==> src/rtl/mm_seq_ctrl.sv <==
`default_nettype none
// ============================================================================
// mm_seq_ctrl : operand/result register files and feed sequencer for a
//               SIZE x SIZE systolic matrix-multiply array.
// Revision    : 1.0
// ============================================================================
module mm_seq_ctrl #(
  parameter int SIZE         = 3,
  parameter int DATA_WIDTH   = 8,
  parameter int SKEW         = 0,
  parameter int DRAIN_CYCLES = 1
) (
  input  logic                                       clk,
  input  logic                                       rst,
  input  logic                                       ld_en,
  input  logic                                       ld_sel,
  input  logic [$clog2(SIZE)-1:0]                    ld_row,
  input  logic [$clog2(SIZE)-1:0]                    ld_col,
  input  logic signed [DATA_WIDTH-1:0]               ld_data,
  input  logic                                       start,
  output logic                                       busy,
  output logic                                       done,
  output logic                                       arr_clear,
  output logic [SIZE-1:0][DATA_WIDTH-1:0]            arr_a,
  output logic [SIZE-1:0][DATA_WIDTH-1:0]            arr_b,
  input  logic [SIZE-1:0][SIZE-1:0][2*DATA_WIDTH-1:0] arr_c,
  input  logic [$clog2(SIZE)-1:0]                    rd_row,
  input  logic [$clog2(SIZE)-1:0]                    rd_col,
  output logic signed [2*DATA_WIDTH-1:0]             rd_data
);

  localparam int IDX_W   = $clog2(SIZE);
  localparam int F_STEPS = (SKEW != 0) ? 3*SIZE-2 : SIZE;
  localparam int K_W     = $clog2(F_STEPS);
  localparam int D_W     = $clog2(DRAIN_CYCLES+1);
  localparam logic [K_W-1:0] K_LAST = K_W'(F_STEPS-1);
  localparam logic [D_W-1:0] D_LAST = D_W'(DRAIN_CYCLES-1);

  localparam logic [2:0] S_IDLE  = 3'd0;
  localparam logic [2:0] S_CLEAR = 3'd1;
  localparam logic [2:0] S_FEED  = 3'd2;
  localparam logic [2:0] S_DRAIN = 3'd3;
  localparam logic [2:0] S_DONE  = 3'd4;

  logic [2:0]     state, next_state;
  logic [K_W-1:0] k, next_k;
  logic [D_W-1:0] dcnt, next_dcnt;
  logic           capture;

  logic signed [DATA_WIDTH-1:0]   a_mem [SIZE][SIZE];
  logic signed [DATA_WIDTH-1:0]   b_mem [SIZE][SIZE];
  logic signed [2*DATA_WIDTH-1:0] res   [SIZE][SIZE];
  logic [SIZE-1:0][DATA_WIDTH-1:0] feed_a, feed_b;

  always_ff @(posedge clk or negedge rst) begin
    if (!rst) begin
      state <= S_IDLE;
      k     <= '0;
      dcnt  <= '0;
    end else begin
      state <= next_state;
      k     <= next_k;
      dcnt  <= next_dcnt;
    end
  end

  always_comb begin
    next_state = state;
    next_k     = k;
    next_dcnt  = dcnt;
    case (state)
      S_IDLE, S_DONE: if (start) next_state = S_CLEAR;
      S_CLEAR: begin
        next_state = S_FEED;
        next_k     = '0;
      end
      S_FEED: begin
        if (k == K_LAST) begin
          next_state = S_DRAIN;
          next_k     = '0;
          next_dcnt  = '0;
        end else begin
          next_k = k + 1'b1;
        end
      end
      S_DRAIN: begin
        if (dcnt == D_LAST) next_state = S_DONE;
        else                next_dcnt  = dcnt + 1'b1;
      end
      default: next_state = S_IDLE;
    endcase
  end

  always_comb begin
    busy      = (state == S_CLEAR) || (state == S_FEED) || (state == S_DRAIN);
    done      = (state == S_DONE);
    arr_clear = (state == S_CLEAR);
    capture   = (state == S_DRAIN) && (dcnt == D_LAST);
  end

  // Feed values are computed for the step about to start so the registered
  // outputs hold step k for the whole of FEED cycle k.
  always_comb begin
    int idx;
    feed_a = '0;
    feed_b = '0;
    idx    = 0;
    for (int i = 0; i < SIZE; i++) begin
      idx = (SKEW != 0) ? int'(next_k) - i : int'(next_k);
      if (idx >= 0 && idx < SIZE) begin
        feed_a[i] = a_mem[i][IDX_W'(idx)];
        feed_b[i] = b_mem[IDX_W'(idx)][i];
      end
    end
  end

  always_ff @(posedge clk or negedge rst) begin
    if (!rst) begin
      arr_a <= '0;
      arr_b <= '0;
      for (int r = 0; r < SIZE; r++) begin
        for (int c = 0; c < SIZE; c++) begin
          a_mem[r][c] <= '0;
          b_mem[r][c] <= '0;
          res[r][c]   <= '0;
        end
      end
    end else begin
      if (next_state == S_FEED) begin
        arr_a <= feed_a;
        arr_b <= feed_b;
      end else begin
        arr_a <= '0;
        arr_b <= '0;
      end
      if (ld_en && !busy && (int'(ld_row) < SIZE) && (int'(ld_col) < SIZE)) begin
        if (ld_sel) b_mem[ld_row][ld_col] <= ld_data;
        else        a_mem[ld_row][ld_col] <= ld_data;
      end
      if (capture) begin
        for (int r = 0; r < SIZE; r++) begin
          for (int c = 0; c < SIZE; c++) begin
            res[r][c] <= arr_c[r][c];
          end
        end
      end
    end
  end

  always_comb begin
    rd_data = '0;
    if ((int'(rd_row) < SIZE) && (int'(rd_col) < SIZE)) rd_data = res[rd_row][rd_col];
  end

endmodule
`default_nettype wire

==> config.mk <==
export PLATFORM = ihp-sg13g2
export DESIGN_NAME = mm_seq_ctrl
export DESIGN_NICKNAME = d
export VERILOG_FILES = /design/src/rtl/mm_seq_ctrl.sv
export SDC_FILE = /design/constraint.sdc
export NUM_CORES = 1
export LEC_CHECK = 0
export CORE_ASPECT_RATIO = 1.4
export CORE_UTILIZATION = 34
export CTS_BUF_LIST = sg13g2_buf_8
export DETAILED_ROUTE_END_ITERATION = 12
export DONT_BUFFER_PORTS = 1
export GPL_ROUTABILITY_DRIVEN = 1
export PLACE_DENSITY = 0.54
export SYNTH_ARGS = -nofsm -noshare
export SYNTH_HDL_FRONTEND = slang
export SYNTH_SLANG_ARGS = --single-unit
==> constraint.sdc <==
create_clock -name clk -period 3 [get_ports clk]
set_input_delay 0.9 -clock clk [delete_from_list [all_inputs] [get_ports clk]]
set_output_delay 0.9 -clock clk [all_outputs]
set_load 0.005 [all_outputs]
==> impl_metrics.tcl <==
set metrics [dict create \
    rsz0062_at_grt "false" \
    htree_levels 3 \
    p_sw_w 0.00280 \
    synthesis.nets 1240 \
    num_io_pins 232 \
    switching_share_pct 19.1 \
    synth-main-ff-cell "dfrbpq_1" \
    post_synth_num_cell_types 26 \
    cts_resized 0 \
    netlist_area_mm2 0.0273 \
    fmax_mhz 387 \
    start_util_pct 34.3 \
    core_area_mm2 0.0794 \
    avgViaCountPerCell 7.37 \
    cts_buffer_depth 3 \
    cpMostUsedCell "o21ai_1" \
    final-max-slew-violation-count 0 \
    p_comb_share_pct 18.7 \
    arrival_ns 1.68 \
    die_area_mm2 0.101 \
    track_usage_pct 6.71 \
    clkPwrFrac_pct 17.6 \
    power_leakage_nw 3390 \
    vias 8134 \
    pwr-share-seq_pct 63.7 \
    cp_data_required_time_ns 2.10 \
    wl_metal2_um 24700 \
    tightest_slew_ns 0.621 \
    n_tap_cell 0 \
    peakVddDrop_v 0.00573 \
    crit_family "buffers and inverters" \
    yosys.area.top_type_share_pct 61.3 \
    first_global_vias 9119 \
    synth_seq_cells 341 \
    place_area_mm2 0.0268 \
    dp_hpwl_um 37100 \
    finalSetupTns_ns 0 \
    cts_setup_buffers 0 \
    clk_pin_slew_worst_paths_ns 0.03 \
    netlist_instances 1075 \
    yosys_warnings 1 \
    grt_pass1_wl_um 76500 \
    root_buffer "buf_8" \
    fin_nets 1264 \
    cp_cell_sequence "inv_1 > buf_2 > buf_1 > a21oi_1 > o21ai_1 > nand2_1 > o21ai_1" \
    post_drt_wl_per_cell_um 47.5 \
    ctsHoldBuffers 0 \
    ant_nets 0 \
    gp_congestion 0.556 \
    portBuffers 0 \
    grt_max_degree 342 \
    syn_avg_cell_area_um2 25.4 \
    worst-path-buf-inv 3 \
    die_w_um 274 \
    grt.overflow.total 0 \
    period_share_pct 86.0 \
    status "complete, no violations" \
    fin_crit_ns 2.58 \
    setup_viol 0 \
    fin_cells 1103 \
    critPathMaxStageDelay_ns 0.17 \
    clk_latency_ns 0.31 \
    die_h_um 370 \
    num_rows 88 \
    dp_cells 1045 \
    drt-total-wl_um 52400 \
    antennaDiodeCount 0 \
    cts_tree "built" \
    max-slew-margin-rel_pct 75.2 \
    layout-drive-gt1-share_pct 6.17 \
    drc 0 \
    synth_area_leaders "dfrbpq_1 61%, mux2_1 23%, mux4_1 2.2%" \
    critPathSlowestCell "buf_1" \
    hold_viol 0 \
    crit_path_end_kind "primary output" \
    critPathKind "primary input to primary output" \
    critical_path_peak_fanout 18 \
    maxCapViolations 0 \
    yosysTopAreaCell "dfrbpq_1" \
    seq_area_frac_synth_pct 61.3 \
    drt-pass1-iter-count 4 \
    area_growth_pct 3.24 \
    cts_sinks 341 \
    wl_metal3_um 27400 \
    cts_buffers 52 \
    wl_metal4_um 258 \
    p_int_w 0.0119 \
    fanout_violations 0 \
    drtIter0Drc 423 \
    finClkSkew_ns 0.00537 \
    antenna_found_initial 0 \
    worstHoldPathType "register to register" \
    design_area_mm2 0.0281 \
    power.density_mw_per_mm2 521 \
    cp-start-kind "primary input" \
]
-- per-layer routing --
layer   up-vias  GRT usage (%)  part of all wire [%]
Metal2     3950           14.6                    47
Metal3       46           12.4                    52
Metal5        -              0                0.0057
Metal1     4136              -                     -
Metal4        2              0                  0.49
-- worst reg2reg max path, stage by stage, from the launching register on --
cell and delay, ns:
dfrbpq_1 0.23, nor2b_2 0.18, a22oi_1 0.09, o21ai_1 0.37, buf_4 0.27, buf_1 0.26, mux2_1 0.22, a21o_1 0.14
-- cell type report --
| class | count | area, um^2 |
|---|---|---|
| Inverter | 4 | 21.8 |
| Sequential cell | 341 | 16700 |
| Clock buffer | 58 | 1370 |
| Multi-Input combinational cell | 637 | 9570 |
| Fill cell | 4753 | 51200 |
| Timing Repair Buffer | 63 | 470 |
-- worst paths after layout --
| path | from | end | slack (ns) | cells after the start |
|---|---|---|---|---|
| worst min register to register | b_mem[6] | b_mem[6] | 0.31 | 1 |
| worst min-delay path | b_mem[6] | b_mem[6] | 0.31 | 1 |
| worst max register to register | state[1] | arr_a[21] | 1.11 | 7 |
| max in group asynchronous | rst | res[40] | 1.84 | 0 |
| min in group asynchronous | rst | arr_b[17] | 0.71 | 0 |
| worst max-delay path | rd_row[0] | rd_data[5] | 0.42 | 7 |
-- cell usage after synthesis, types with 4 or more instances --
master	instances
nand3_1	5
inv_1	4
a22oi_1	19
dfrbpq_1	341
buf_2	35
nor2b_1	7
nand2_1	39
nor2_1	17
a21o_1	48
o21ai_1	36
a21oi_1	18
mux2_1	352
nand2b_1	4
buf_8	5
buf_1	43
and2_1	64
buf_4	8
mux4_1	16
-- cells in the final DEF (no fill, tap or decap), types with 2 or more instances in the layout --
cell / netlist / routed
mux2_1: 352 / 352
dfrbpq_1: 341 / 341
and2_1: 64 / 64
buf_1: 43 / 59
buf_8: 5 / 58
a21o_1: 48 / 48
nand2_1: 39 / 39
o21ai_1: 36 / 36
a22oi_1: 19 / 19
a21oi_1: 18 / 18
nor2_1: 17 / 17
mux4_1: 16 / 16
nor2b_1: 7 / 7
nand3_1: 5 / 5
inv_1: 4 / 4
nand2b_1: 4 / 4
nor2_2: 3 / 3
nand4_1: 3 / 3
buf_2: 35 / 3
nor2b_2: 2 / 2
-- flip-flops by register name (all words and copies together) (netlist names) --
signal / count
a_mem: 72
arr_a: 24
arr_b: 24
b_mem: 72
k: 2
res: 144
state: 3
-- power groups by stage --
| stage | combinational, W | clock (W) | sequential [W] |
|---|---|---|---|
| 3_3_place_gp | 0.00275 | 0 | 0.00941 |
| 5_1_grt | 0.00299 | 0.00276 | 0.00951 |
| 2_1_floorplan | 0.00246 | 0 | 0.00916 |
| 3_5_place_dp | 0.00273 | 0 | 0.00942 |
| 4_1_cts | 0.00277 | 0.00260 | 0.00937 |
| 6_report | 0.00275 | 0.00258 | 0.00934 |
-- logic make-up (layout without fill, tap and decap cells) --
family	Yosys count	after routing	share of synthesized area, %
compound gates	121	121	4.79
buf+inv	97	125	3.58
flops	341	341	61.3
mux	368	368	25.7
simple gates	148	148	4.67
-- through the flow --
step	hold slack [ns]	total power [W]	worst slack, ns	util, %
2_1_floorplan	0.296	0.0116	0.419	-
3_3_place_gp	0.308	0.0122	0.444	33.7
3_5_place_dp	0.309	0.0122	0.413	33.7
4_1_cts	0.318	0.0147	0.414	35.5
5_1_grt	0.322	0.0153	0.299	35.5
6_report	0.315	0.0147	0.419	35.5
Power figures use the tool's default switching activity.
